<file path="src/rtl/spike_window_decoder.sv">
// spike_window_decoder
//
// Readout stage for a two-neuron spiking network. Spikes from each neuron
// are counted over back-to-back windows of WIN_CYCLES clock edges. At the
// end of each window a winner class is declared and the counts plus the
// winner are offered through a one-entry valid/ready output register.
//
// Handshake: out_valid/out_ready follow strict valid/ready semantics. A
// result transfers on any rising edge where out_valid && out_ready. While
// out_valid=1 and out_ready=0, every output field is held stable. out_valid
// never drops without a transfer, except on reset.
//
// Optional feature macro: SPK_DEC_TTFS_EN. When it is defined, the block
// adds the out_first0/out_first1 outputs. Each one holds the window index of
// that neuron's first spike, or all-ones if the neuron did not spike.
//
// Ports:
//   clk         rising-edge clock
//   rst_n       asynchronous active-low reset
//   enable      run windows while high; low aborts the current window
//   n0_spike    one-cycle spike pulse from neuron 0
//   n1_spike    one-cycle spike pulse from neuron 1
//   out_valid   output register holds a result
//   out_ready   consumer accepts the result
//   out_cnt0    neuron 0 spike count of the reported window (saturating)
//   out_cnt1    neuron 1 spike count of the reported window (saturating)
//   out_winner  0 = tie/undecided, 1 = neuron 0, 2 = neuron 1
//   out_first0  (SPK_DEC_TTFS_EN) index of neuron 0's first spike
//   out_first1  (SPK_DEC_TTFS_EN) index of neuron 1's first spike
//   overrun     sticky: a completed result was dropped
//   state       FSM state (0 = IDLE, 1 = COUNT), exposed for debug

module spike_window_decoder #(
    parameter int WIN_CYCLES = 256,
    parameter int CNT_W      = 16,
    parameter int MARGIN     = 2,
    localparam int IDX_W     = $clog2(WIN_CYCLES)
) (
    input  logic             clk,
    input  logic             rst_n,
    input  logic             enable,
    input  logic             n0_spike,
    input  logic             n1_spike,
    output logic             out_valid,
    input  logic             out_ready,
    output logic [CNT_W-1:0] out_cnt0,
    output logic [CNT_W-1:0] out_cnt1,
    output logic [1:0]       out_winner,
`ifdef SPK_DEC_TTFS_EN
    output logic [IDX_W-1:0] out_first0,
    output logic [IDX_W-1:0] out_first1,
`endif
    output logic             overrun,
    output logic             state
);

    typedef enum logic {IDLE = 1'b0, COUNT = 1'b1} state_t;

    localparam logic [IDX_W-1:0] IDX_LAST = IDX_W'(WIN_CYCLES - 1);
    localparam logic [CNT_W-1:0] CNT_MAX  = '1;
    localparam logic [CNT_W:0]   MARGIN_X = (CNT_W + 1)'(MARGIN);

    state_t           st, st_next;
    logic [IDX_W-1:0] idx;
    logic [CNT_W-1:0] cnt0, cnt1;
    logic [CNT_W-1:0] cnt0_nx, cnt1_nx;
    logic [CNT_W:0]   w0, w1;
    logic [1:0]       winner_nx;
    logic             counting, win_done, load;

    assign state = st;

    // State register.
    always_ff @(posedge clk or negedge rst_n) begin
        if (!rst_n) st <= IDLE;
        else        st <= st_next;
    end

    // Next-state logic.
    always_comb begin
        st_next = st;
        case (st)
            IDLE:    if (enable)  st_next = COUNT;
            COUNT:   if (!enable) st_next = IDLE;
            default: st_next = IDLE;
        endcase
    end

    assign counting = (st == COUNT) && enable;
    assign win_done = counting && (idx == IDX_LAST);

    // Saturating increments. The final window counts include the spikes
    // seen on the completion edge, so the result is taken from these values.
    assign cnt0_nx = (n0_spike && (cnt0 != CNT_MAX)) ? cnt0 + CNT_W'(1) : cnt0;
    assign cnt1_nx = (n1_spike && (cnt1 != CNT_MAX)) ? cnt1 + CNT_W'(1) : cnt1;

    // Compare at CNT_W+1 bits so that count + MARGIN cannot wrap.
    assign w0 = {1'b0, cnt0_nx};
    assign w1 = {1'b0, cnt1_nx};

    always_comb begin
        winner_nx = 2'd0;
        if (w0 >= w1 + MARGIN_X)      winner_nx = 2'd1;
        else if (w1 >= w0 + MARGIN_X) winner_nx = 2'd2;
    end

    // Window counters. They are cleared in IDLE, on an abort and at window
    // completion, so the next window starts with no gap.
    always_ff @(posedge clk or negedge rst_n) begin
        if (!rst_n) begin
            idx  <= '0;
            cnt0 <= '0;
            cnt1 <= '0;
        end else if (counting && !win_done) begin
            idx  <= idx + IDX_W'(1);
            cnt0 <= cnt0_nx;
            cnt1 <= cnt1_nx;
        end else begin
            idx  <= '0;
            cnt0 <= '0;
            cnt1 <= '0;
        end
    end

    // A completed result is accepted only if the single output slot is
    // empty or is being drained on the same edge. Otherwise it is dropped.
    assign load = win_done && (!out_valid || out_ready);

`ifdef SPK_DEC_TTFS_EN
    // first* == all-ones means "no spike yet". A spike on the last index
    // also writes all-ones, which reads the same way.
    logic [IDX_W-1:0] first0, first1, first0_nx, first1_nx;

    assign first0_nx = (n0_spike && (first0 == '1)) ? idx : first0;
    assign first1_nx = (n1_spike && (first1 == '1)) ? idx : first1;

    always_ff @(posedge clk or negedge rst_n) begin
        if (!rst_n) begin
            first0 <= '1;
            first1 <= '1;
        end else if (counting && !win_done) begin
            first0 <= first0_nx;
            first1 <= first1_nx;
        end else begin
            first0 <= '1;
            first1 <= '1;
        end
    end

    always_ff @(posedge clk or negedge rst_n) begin
        if (!rst_n) begin
            out_first0 <= '0;
            out_first1 <= '0;
        end else if (load) begin
            out_first0 <= first0_nx;
            out_first1 <= first1_nx;
        end
    end
`endif

    // Output register.
    always_ff @(posedge clk or negedge rst_n) begin
        if (!rst_n) begin
            out_valid  <= 1'b0;
            out_cnt0   <= '0;
            out_cnt1   <= '0;
            out_winner <= 2'd0;
            overrun    <= 1'b0;
        end else if (load) begin
            out_valid  <= 1'b1;
            out_cnt0   <= cnt0_nx;
            out_cnt1   <= cnt1_nx;
            out_winner <= winner_nx;
        end else if (win_done) begin
            overrun    <= 1'b1;
        end else if (out_valid && out_ready) begin
            out_valid  <= 1'b0;
        end
    end

endmodule

</file>
<file path="config.mk">
export PLATFORM = asap7
export DESIGN_NAME = spike_window_decoder
export DESIGN_NICKNAME = d
export VERILOG_FILES = /design/src/rtl/spike_window_decoder.sv
export SDC_FILE = /design/constraint.sdc
export NUM_CORES = 1
export LEC_CHECK = 0
export BUFFER_PORTS_ARGS = -buffer_cell BUFx2_ASAP7_75t_R
export CAP_MARGIN = 20
export CORE_UTILIZATION = 35
export CORNER = TC
export CTS_BUF_LIST = BUFx8_ASAP7_75t_R BUFx16f_ASAP7_75t_R
export DETAILED_ROUTE_END_ITERATION = 6
export MAX_ROUTING_LAYER = M5
export PLACE_DENSITY = 0.59
export SLEW_MARGIN = 10
export SYNTH_ARGS = -nofsm -noshare
export SYNTH_HDL_FRONTEND = slang
export SYNTH_SLANG_ARGS = --single-unit
</file>
<file path="constraint.sdc">
# times in ps, capacitances in fF
create_clock -name clk -period 940 [get_ports clk]
set_clock_uncertainty 5 [all_clocks]
set_input_delay 47 -clock clk [delete_from_list [all_inputs] [get_ports clk]]
set_output_delay 47 -clock clk [all_outputs]
set_load 2 [all_outputs]
</file>
==> results.sh, run 1 <==
export IMPL_vdd_drop_max_v=0.000817
export IMPL_cp_data_arrival_time_ps=608
export IMPL_crit_fanout=12
export IMPL_synthArstFlopShare_pct=100
export IMPL_overflow=0
export IMPL_yosysSeqAreaShare_pct=35.9
export IMPL_crit_top_cell="XNOR2x2"
export IMPL_p_seq_share_pct=39.9
export IMPL_yosysTopAreaCell="DFFASRHQNx1"
export IMPL_m3WireLength_um=848
export IMPL_final_layout_size_suffix_gt1_share_pct=33.7
export IMPL_max_slew_margin_pct=17.6
export IMPL_cts_tree="built"
export IMPL_slew_violations=0
export IMPL_synthTopCellsByCount="DFFASRHQNx1 (77), INVx1 (59), AND3x1 (52)"
export IMPL_via_per_inst=7.15
export IMPL_combPwrFrac_pct=10.4
export IMPL_initial_core_util_pct=35.5
export IMPL_ant_nets=0
export IMPL_clock_latency_ps=55
export IMPL_fmax_ghz=1.72
export IMPL_p_int_w=0.000102
export IMPL_critPathMaxStageDelay_ps=88
export IMPL_dieArea_um2=297
export IMPL_syn_to_final_growth_pct=13.0
export IMPL_worst_slew_pin_slew_ps=264
export IMPL_synthMostInstantiatedCell="DFFASRHQNx1"
export IMPL_drt_first_pass_iters=4
export IMPL_power_switching_w=0.0000507
export IMPL_drc_errors=0
export IMPL_grt_pass1_wl_mm=2.70
export IMPL_fin_crit_sh_pct=61.8
export IMPL_cts_resized=0
export IMPL_multi_input_area_um2=47.2
export IMPL_gp_congestion=0.636
export IMPL_leakage_nw=78.9
export IMPL_postCtsSetupBuffers=0
export IMPL_final_setup_viol_count=0
export IMPL_avgSynthCellArea_um2=0.136
export IMPL_pre_cts_ws_ps=368
export IMPL_fin_nets=714
export IMPL_grt_max_degree=78
export IMPL_cts_buffer_depth=2
export IMPL_fp_dieW_um=17.2
export IMPL_cts_made_buffers=9
export IMPL_max_cap_viol_count=0
export IMPL_dr_wl_m4_um=126
export IMPL_cts_htree_levels=3
export IMPL_worst_path_max_delay_cell="DFFASRHQNx1"
export IMPL_worstSetupPathType="flip-flop to flip-flop"
export IMPL_min_period_ps=581
export IMPL_netlist_area_um2=81.4
export IMPL_end_kind="flip-flop"
export IMPL_start_kind="flip-flop"
export IMPL_track_usage_pct=8.95
export IMPL_clock_sinks=77
export IMPL_clkPwrFrac_pct=49.7
export IMPL_wl_m2_um=694
export IMPL_ios=43
export IMPL_cts_root_buf="BUFx8"
export IMPL_rsz0062_at_grt="no"
export IMPL_wl_mm=1.69
export IMPL_fin_util_pct=40.1
export IMPL_grt_pass1_vias=5411
export IMPL_sw_frac_of_total_pct=33.2
export IMPL_nFillCells=1143
export IMPL_ys_types=44
export IMPL_synth_area_leaders="DFFASRHQNx1 (36%), XNOR2x2 (7.1%), AND3x1 (5.6%)"
export IMPL_die_y_um=17.2
export IMPL_cp_required_ps=966
export IMPL_min_path_type="input pin to flip-flop"
export IMPL_ys_warn_count=1
export IMPL_synthCells=598
export IMPL_status="finished, final reports clean"
export IMPL_rows=56
export IMPL_drt_initial_drc_count=107
export IMPL_core_area_um2=229
export IMPL_p_per_area_nw_per_um2=1660
export IMPL_regArea_um2=29.2
export IMPL_dominantRegCellSynth="DFFASRHQNx1"
export IMPL_avgRoutedWirePerCell_um=2.05
export IMPL_portBuffers=42
export IMPL_hold_viol_final=0
export IMPL_crit_chain="OR4x2 > OR4x2 > AND3x1 > XNOR2x2 > AND4x1 > AND4x2 > XNOR2x2 > XNOR2x2 > OR4x1 > AO31x2 > AOI22x1"
export IMPL_layout_setup_ws_ps=359
export IMPL_vias=5897
export IMPL_place_hpwl_mm=1.24
export IMPL_diodes=0
export IMPL_ys_ff_latch=77
export IMPL_clk_pin_slew_ps=18
export IMPL_ctsHoldBuffers=2
export IMPL_synth_top_area_share_pct=35.9
export IMPL_tns_ps=0
==> layer usage <==
metal / share of wire (%) / track usage, % / vias up
M4: 7.4 / 1.87 / 24
M7: 0 / - / -
M5: 1.4 / 1.30 / 0
M6: 0 / - / 0
M3: 50 / 13.9 / 257
M2: 41 / 16.4 / 3373
M1: - / - / 2243
==> kinds of logic after synthesis <==
logic type                 share of synthesized area (%)
AOI/OAI and AO/OA                                   20.9
other                                             0.0538
xor gates and xnor gates                            9.30
buffers and inverters                               6.02
adders and majority gates                          0.645
DFF                                                 35.9
and+or+nand+nor                                     27.2
==> per-stage QoR <==
stage	total power (W)	instance area, um2	hold WS (ps)	cells
after floorplan	0.0000724	84.7	20.8	674
after global placement	0.0000771	88.9	49.7	804
after detailed placement	0.0000773	88.9	50.2	804
after CTS	0.000153	91.3	4.69	822
after global routing	0.000158	92.0	4.40	825
final	0.000152	92.0	7.25	825
==> final timing paths <==
path / start / to / slack (ps) / cells after the start
max in group asynchronous: rst_n / cnt1[3] / 842 / 4
worst max-delay path: cnt0[7] / out_winner[1] / 359 / 11
worst min register to register: overrun / overrun / 52 / 1
min in group asynchronous: rst_n / out_cnt0[15] / 13 / 3
worst min-delay path: enable / state / 7 / 2
worst max register to register: cnt0[7] / out_winner[1] / 359 / 11
==> cell usage in the layout, fill, tap and decap left out, types with 3 or more instances in the layout <==
| master | count |
|---|---|
| OAI21x1 | 17 |
| XOR2x2 | 9 |
| AO31x2 | 3 |
| MAJx2 | 4 |
| OA31x2 | 3 |
| XNOR2x2 | 36 |
| AND3x1 | 52 |
| OR3x1 | 27 |
| AND2x2 | 51 |
| BUFx8 | 9 |
| NOR2x1 | 21 |
| OA211x2 | 6 |
| OR4x2 | 10 |
| AND5x1 | 6 |
| OR5x1 | 6 |
| DFFASRHQNx1 | 77 |
| OR2x2 | 10 |
| NOR3x1 | 5 |
| AO221x1 | 4 |
| TIEHIx1 | 77 |
| INVx1 | 59 |
| AO21x1 | 51 |
| AOI22x1 | 7 |
| AND4x1 | 7 |
| AOI21x1 | 6 |
| OA21x2 | 30 |
| BUFx2 | 45 |
| OAI22x1 | 5 |
| OR4x1 | 12 |
| AOI211x1 | 5 |
| NAND2x1 | 24 |
==> registers in the layout (all words and copies together) (netlist names) <==
register,cells
out_winner,2
cnt1,16
overrun,1
out_cnt0,16
idx,8
cnt0,16
out_cnt1,16
out_valid,1
state,1
==> area by class of cell <==
cell class	count	area share (%)
flip-flops and latches	77	31.7
inverters	60	2.87
clock inverters	7	0.666
tie cells	77	3.66
well taps	112	3.55
clock buffers	9	1.71
repair buffers	49	4.45
multi-input cells	434	51.4
==> power by group through the flow <==
stage / clock, W / sequential, W / combinational [W]
2_1_floorplan: 0 / 0.0000623 / 0.0000101
3_3_place_gp: 0 / 0.0000624 / 0.0000146
3_5_place_dp: 0 / 0.0000624 / 0.0000148
4_1_cts: 0.0000773 / 0.0000609 / 0.0000150
5_1_grt: 0.0000799 / 0.0000609 / 0.0000170
6_report: 0.0000758 / 0.0000609 / 0.0000159
==> worst max-delay path, delay by kind of cell, from the launching register on <==
kind	cells	cell delay, ps
compound gates	2	36
xor+xnor	3	110
flops	1	88
simple gates	6	316
Power figures use the tool's default switching activity.
==> inputs of run 2 (changes only) <==
--- a/config.mk
+++ b/config.mk
@@ -12,7 +12,7 @@
 export CTS_BUF_LIST = BUFx8_ASAP7_75t_R BUFx16f_ASAP7_75t_R
 export DETAILED_ROUTE_END_ITERATION = 6
 export MAX_ROUTING_LAYER = M5
-export PLACE_DENSITY = 0.59
+export PLACE_DENSITY = 0.61
 export SLEW_MARGIN = 10
 export SYNTH_ARGS = -nofsm -noshare
 export SYNTH_HDL_FRONTEND = slang
==> constraint.sdc (replaced) <==
# times in ps, capacitances in fF
create_clock -name clk -period 470 [get_ports clk]
set_clock_uncertainty 5 [all_clocks]
set_input_delay 23.5 -clock clk [delete_from_list [all_inputs] [get_ports clk]]
set_output_delay 23.5 -clock clk [all_outputs]
set_load 2 [all_outputs]
==> results.sh, run 2 (synthesis gave the netlist of run 1 again) <==
export IMPL_r2r_start="cnt0[6]"
export IMPL_cts_root_buf="BUFx8"
export IMPL_core_area_um2=229
export IMPL_cp_required_ps=500
export IMPL_grt_busiest_layer="M2"
export IMPL_ios=43
export IMPL_cts_tree="built"
export IMPL_initial_core_util_pct=35.5
export IMPL_diodes=0
export IMPL_clk_pin_slew_ps=17
export IMPL_end_kind="flip-flop"
export IMPL_cts_made_buffers=9
export IMPL_dieArea_um2=297
export IMPL_status="complete, but fails checks"
export IMPL_cp_data_arrival_time_ps=506
export IMPL_worst_path_max_delay_cell="DFFASRHQNx1"
export IMPL_min_period_ps=477
export IMPL_tns_ps=-6.85
export IMPL_grt_max_degree=43
export IMPL_fin_nets=815
export IMPL_worstSetupPathType="flip-flop to flip-flop"
export IMPL_p_seq_share_pct=40.0
export IMPL_power_switching_w=0.000100
export IMPL_syn_to_final_growth_pct=24.2
export IMPL_gp_congestion=0.667
export IMPL_crit_fanout=6
export IMPL_worst_slew_pin_slew_ps=178
export IMPL_critPathMaxStageDelay_ps=62
export IMPL_vdd_drop_max_v=0.00136
export IMPL_final_common_cell="BUFx3"
export IMPL_crit_chain="OR4x2 > OR4x1 > OA21x2 > OR5x1 > OR4x2 > OR4x2 > XNOR2x1 > AND2x2 > OR4x1 > AO31x2 > AOI22x1"
export IMPL_drt_first_pass_iters=4
export IMPL_clock_sinks=77
export IMPL_holdWs_ps=4.08
export IMPL_die_y_um=17.2
export IMPL_grt_pass1_vias=5971
export IMPL_vias=6276
export IMPL_fin_crit_sh_pct=101
export IMPL_crit_family="simple AND/OR/NAND/NOR gates"
export IMPL_final_layout_size_suffix_gt1_share_pct=42.6
export IMPL_grtUsagem4_pct=1.83
export IMPL_avgRoutedWirePerCell_um=1.89
export IMPL_fmax_ghz=2.10
export IMPL_final_cell_mix="BUFx3 (100), DFFASRHQNx1 (77), TIEHIx1 (77), INVx1 (60)"
export IMPL_clkPwrFrac_pct=49.4
export IMPL_track_usage_pct=9.36
export IMPL_layout_setup_ws_ps=-6.85
export IMPL_dr_wl_m4_um=122
export IMPL_slew_violations=0
export IMPL_combPwrFrac_pct=10.6
export IMPL_grt_use_m2_pct=16.6
export IMPL_r2r_end="out_winner[1]"
export IMPL_sw_frac_of_total_pct=32.9
export IMPL_cts_buffer_depth=2
export IMPL_crit_buf_inv=0
export IMPL_p_int_w=0.000203
export IMPL_crit_top_cell="OR4x2"
export IMPL_violations="negative setup slack"
export IMPL_wl_m2_um=730
export IMPL_ant_nets=0
export IMPL_final_setup_viol_count=1
export IMPL_clock_latency_ps=57
export IMPL_grt_pass1_wl_mm=2.85
export IMPL_r2r_slack_ps=-7
export IMPL_cts_htree_levels=3
export IMPL_drc_errors=0
export IMPL_drt_initial_drc_count=134
export IMPL_place_hpwl_mm=1.38
export IMPL_max_slew_margin_pct=44.5
export IMPL_wl_mm=1.75
export IMPL_max_cap_viol_count=0
export IMPL_leakage_nw=99.0
export IMPL_rr_worst_depth=11
export IMPL_start_kind="flip-flop"
export IMPL_min_path_type="input pin to async pin"
export IMPL_m3_usage_pct=14.9
export IMPL_portBuffers=42
export IMPL_rows=56
export IMPL_m3WireLength_um=866
export IMPL_fp_dieW_um=17.2
export IMPL_p_per_area_nw_per_um2=3000
export IMPL_overflow=0
export IMPL_hold_viol_final=0
export IMPL_via_per_inst=6.78
export IMPL_rsz0062_at_grt="yes"
export IMPL_nFillCells=1121
## run 2: power by group through the flow
stage / Clock, W / Sequential [W] / Combinational, W
3_5_place_dp: 0 / 0.000125 / 0.0000312
3_3_place_gp: 0 / 0.000124 / 0.0000308
4_1_cts: 0.000154 / 0.000121 / 0.0000321
6_report: 0.000150 / 0.000121 / 0.0000323
5_1_grt: 0.000159 / 0.000121 / 0.0000345
2_1_floorplan: 0 / 0.000125 / 0.0000201
## run 2: worst max-delay path by stage
stage | start | end | slack (ps) | depth (start not counted)
after floorplan | cnt0[7] | out_winner[1] | -56 | 13
after global routing | cnt0[7] | out_winner[1] | -18 | 11
after CTS | cnt0[4] | out_winner[1] | -8 | 11
final | cnt0[6] | out_winner[1] | -7 | 11
after global placement | cnt0[7] | out_winner[1] | -16 | 11
after detailed placement | cnt0[12] | out_winner[1] | -24 | 11
## run 2: stage by stage
stage               util [%]  worst slack, ps  std cells  power (W)  instance area [um2]
floorplan                  -            -56.2        674   0.000145                 85.1
global placement        42.5            -15.7        897   0.000155                 97.5
detailed placement      42.5            -23.5        897   0.000156                 97.5
CTS                     43.9            -8.06        924   0.000307                  101
global route            44.0            -17.8        926   0.000315                  101
finish                  44.0            -6.85        926   0.000304                  101
## run 2: repair_timing
| item | 4_1_cts | 5_1_grt |
|---|---|---|
| setup buffers | 5 | 2 |
| pin swaps | 11 | 7 |
| hold endpoints to repair | 38 | 0 |
| gates resized for setup | 1 | 3 |
| endpoints found under the setup margin | 2 | 2 |
| hold buffers | 6 | 0 |
## run 2: layer usage
layer	part of all wire, %	vias up
M5	1.8	0
M3	49	303
M4	7.0	46
M2	42	3484
M6	0	0
M7	0	-
M1	-	2443
## run 2: cell type report
class / instances / area [um2] / share of cell area (%)
Clock buffer: 9 / 1.57 / 1.56
Clock inverter: 7 / 0.816 / 0.808
Inverter: 60 / 2.64 / 2.61
Multi-Input combinational cell: 434 / 47.6 / 47.2
Sequential cell: 77 / 29.2 / 28.9
Tap cell: 112 / 3.27 / 3.23
Tie cell: 77 / 3.37 / 3.33
Timing Repair Buffer: 150 / 12.5 / 12.4
==> inputs of run 3 (changes only) <==
--- a/config.mk
+++ b/config.mk
@@ -7,6 +7,7 @@
 export LEC_CHECK = 0
 export BUFFER_PORTS_ARGS = -buffer_cell BUFx2_ASAP7_75t_R
 export CAP_MARGIN = 20
+export CORE_ASPECT_RATIO = 0.5
 export CORE_UTILIZATION = 35
 export CORNER = TC
 export CTS_BUF_LIST = BUFx8_ASAP7_75t_R BUFx16f_ASAP7_75t_R
==> results.sh, run 3 (synthesis gave the netlist of run 1 again) <==
export IMPL_p_seq_share_pct=41.0
export IMPL_dieArea_um2=301
export IMPL_tns_ps=-7.86
export IMPL_status="complete, but fails checks"
export IMPL_min_path_type="input pin to async pin"
export IMPL_fin_crit_sh_pct=102
export IMPL_grt_pass1_vias=5836
export IMPL_violations="negative setup slack"
export IMPL_gp_congestion=0.657
export IMPL_nFillCells=1171
export IMPL_die_y_um=12.8
export IMPL_final_common_cell="BUFx3"
export IMPL_slew_violations=0
export IMPL_wl_mm=1.85
export IMPL_max_cap_viol_count=0
export IMPL_track_usage_pct=9.90
export IMPL_leakage_nw=104
export IMPL_portBuffers=42
export IMPL_worstSetupPathType="flip-flop to flip-flop"
export IMPL_fp_dieW_um=23.6
export IMPL_clkPwrFrac_pct=47.3
export IMPL_grt_max_degree=78
export IMPL_combPwrFrac_pct=11.7
export IMPL_max_slew_margin_pct=52.0
export IMPL_grt_pass1_wl_mm=2.95
export IMPL_finalNonFillerCells=910
export IMPL_place_inst=875
export IMPL_pre_cts_ws_ps=-14.7
export IMPL_clk_pin_slew_ps=17
export IMPL_final_setup_viol_count=1
export IMPL_cts_htree_levels=3
export IMPL_fmax_ghz=2.09
export IMPL_rows=39
export IMPL_ios=43
export IMPL_vdd_drop_max_v=0.00131
export IMPL_via_per_inst=7.07
export IMPL_place_hpwl_mm=1.40
export IMPL_hold_viol_final=0
export IMPL_vias=6430
export IMPL_final_layout_size_suffix_gt1_share_pct=43.5
export IMPL_crit_fanout=4
export IMPL_fin_nets=834
export IMPL_power_switching_w=0.0000939
export IMPL_clock_latency_ps=56
export IMPL_p_int_w=0.000202
export IMPL_cp_data_arrival_time_ps=505
export IMPL_rr_worst_depth=11
export IMPL_clock_sinks=77
export IMPL_finalPower_w=0.000296
export IMPL_cts_buffer_depth=2
export IMPL_worst_slew_pin_slew_ps=154
export IMPL_layout_setup_ws_ps=-7.86
export IMPL_cts_root_buf="BUFx8"
export IMPL_min_period_ps=478
export IMPL_final_cell_mix="BUFx3 (110), DFFASRHQNx1 (77), TIEHIx1 (77), INVx1 (61)"
export IMPL_core_area_um2=226
export IMPL_drt_initial_drc_count=184
export IMPL_ant_nets=0
export IMPL_diodes=0
export IMPL_syn_to_final_growth_pct=25.3
export IMPL_p_per_area_nw_per_um2=2910
export IMPL_sw_frac_of_total_pct=31.7
export IMPL_drc_errors=0
export IMPL_initial_core_util_pct=36.0
export IMPL_cts_tree="built"
export IMPL_rsz0062_at_grt="yes"
export IMPL_overflow=0
export IMPL_cp_required_ps=497
export IMPL_end_kind="flip-flop"
export IMPL_cts_made_buffers=9
export IMPL_drt_first_pass_iters=4
export IMPL_start_kind="flip-flop"
export IMPL_avgRoutedWirePerCell_um=2.04
## run 3: cell types whose count changed in the layout (fill, tap and decap cells not counted), moves of 2 or more
cell     delta
BUFx3      +10
BUFx6f      +4
BUFx16f     +2
INVx3       +2
INVx4       -2
## run 3: worst paths after layout
| check | slack (ps) | to | startpoint |
|---|---|---|---|
| max | -8 | out_winner[1] | cnt0[7] |
| min | 8 | overrun | rst_n |
| max reg2reg | -8 | out_winner[1] | cnt0[7] |
| min reg2reg | 50 | overrun | overrun |
| max in group asynchronous | 387 | out_cnt0[7] | rst_n |
| min in group clk | 10 | overrun | out_ready |
## run 3: stage by stage
step | area (um2) | hold slack (ps) | util, %
floorplan | 85.1 | -2.66 | -
global placement | 97.8 | 26.1 | 43.2
detailed placement | 97.8 | 26.3 | 43.2
CTS | 101 | 3.24 | 44.5
global route | 102 | 6.78 | 45.1
finish | 102 | 7.64 | 45.1
## run 3: per-layer routing
layer	wire, um	up-vias	GRT usage (%)	share of wire, %
M5	44	0	1.93	2.4
M3	821	305	14.0	44
M1	-	2483	-	-
M2	836	3594	19.1	45
M6	0	0	-	0
M7	0	-	-	0
M4	151	48	2.34	8.1
## run 3: power groups by stage
stage | sequential, W | combinational (W) | clock (W)
floorplan | 0.000125 | 0.0000201 | 0
global placement | 0.000124 | 0.0000317 | 0
detailed placement | 0.000124 | 0.0000319 | 0
CTS | 0.000122 | 0.0000328 | 0.000143
global route | 0.000122 | 0.0000372 | 0.000149
finish | 0.000121 | 0.0000346 | 0.000140
## run 3: what timing repair did
item	in CTS	in global routing
pin swaps	13	18
cloned	0	1
hold buffers	5	2
endpoints found under the hold margin	3	10
setup endpoints to repair	2	2
resized for setup	0	4
setup buffers	6	5
## run 3: final cells by class
type	count	area, um2	share of cell area, %
clock buffers	9	1.57	1.54
clock inverters	6	0.394	0.386
inverters	60	2.64	2.59
multi-input cells	435	47.7	46.8
flip-flops and latches	77	29.2	28.6
well taps	78	2.27	2.23
tie cells	77	3.37	3.30
repair buffers	168	14.8	14.5
## run 3: critical path, stage by stage (launching register included)
cell and delay (ps):
DFFASRHQNx1 61, OR4x2 57, OR4x1 45, OA21x2 22, OR5x1 43, OR4x2 54, OR4x2 49, XNOR2x1 23
AND2x2 20, OR4x1 38, AO31x2 23, AOI22x1 13
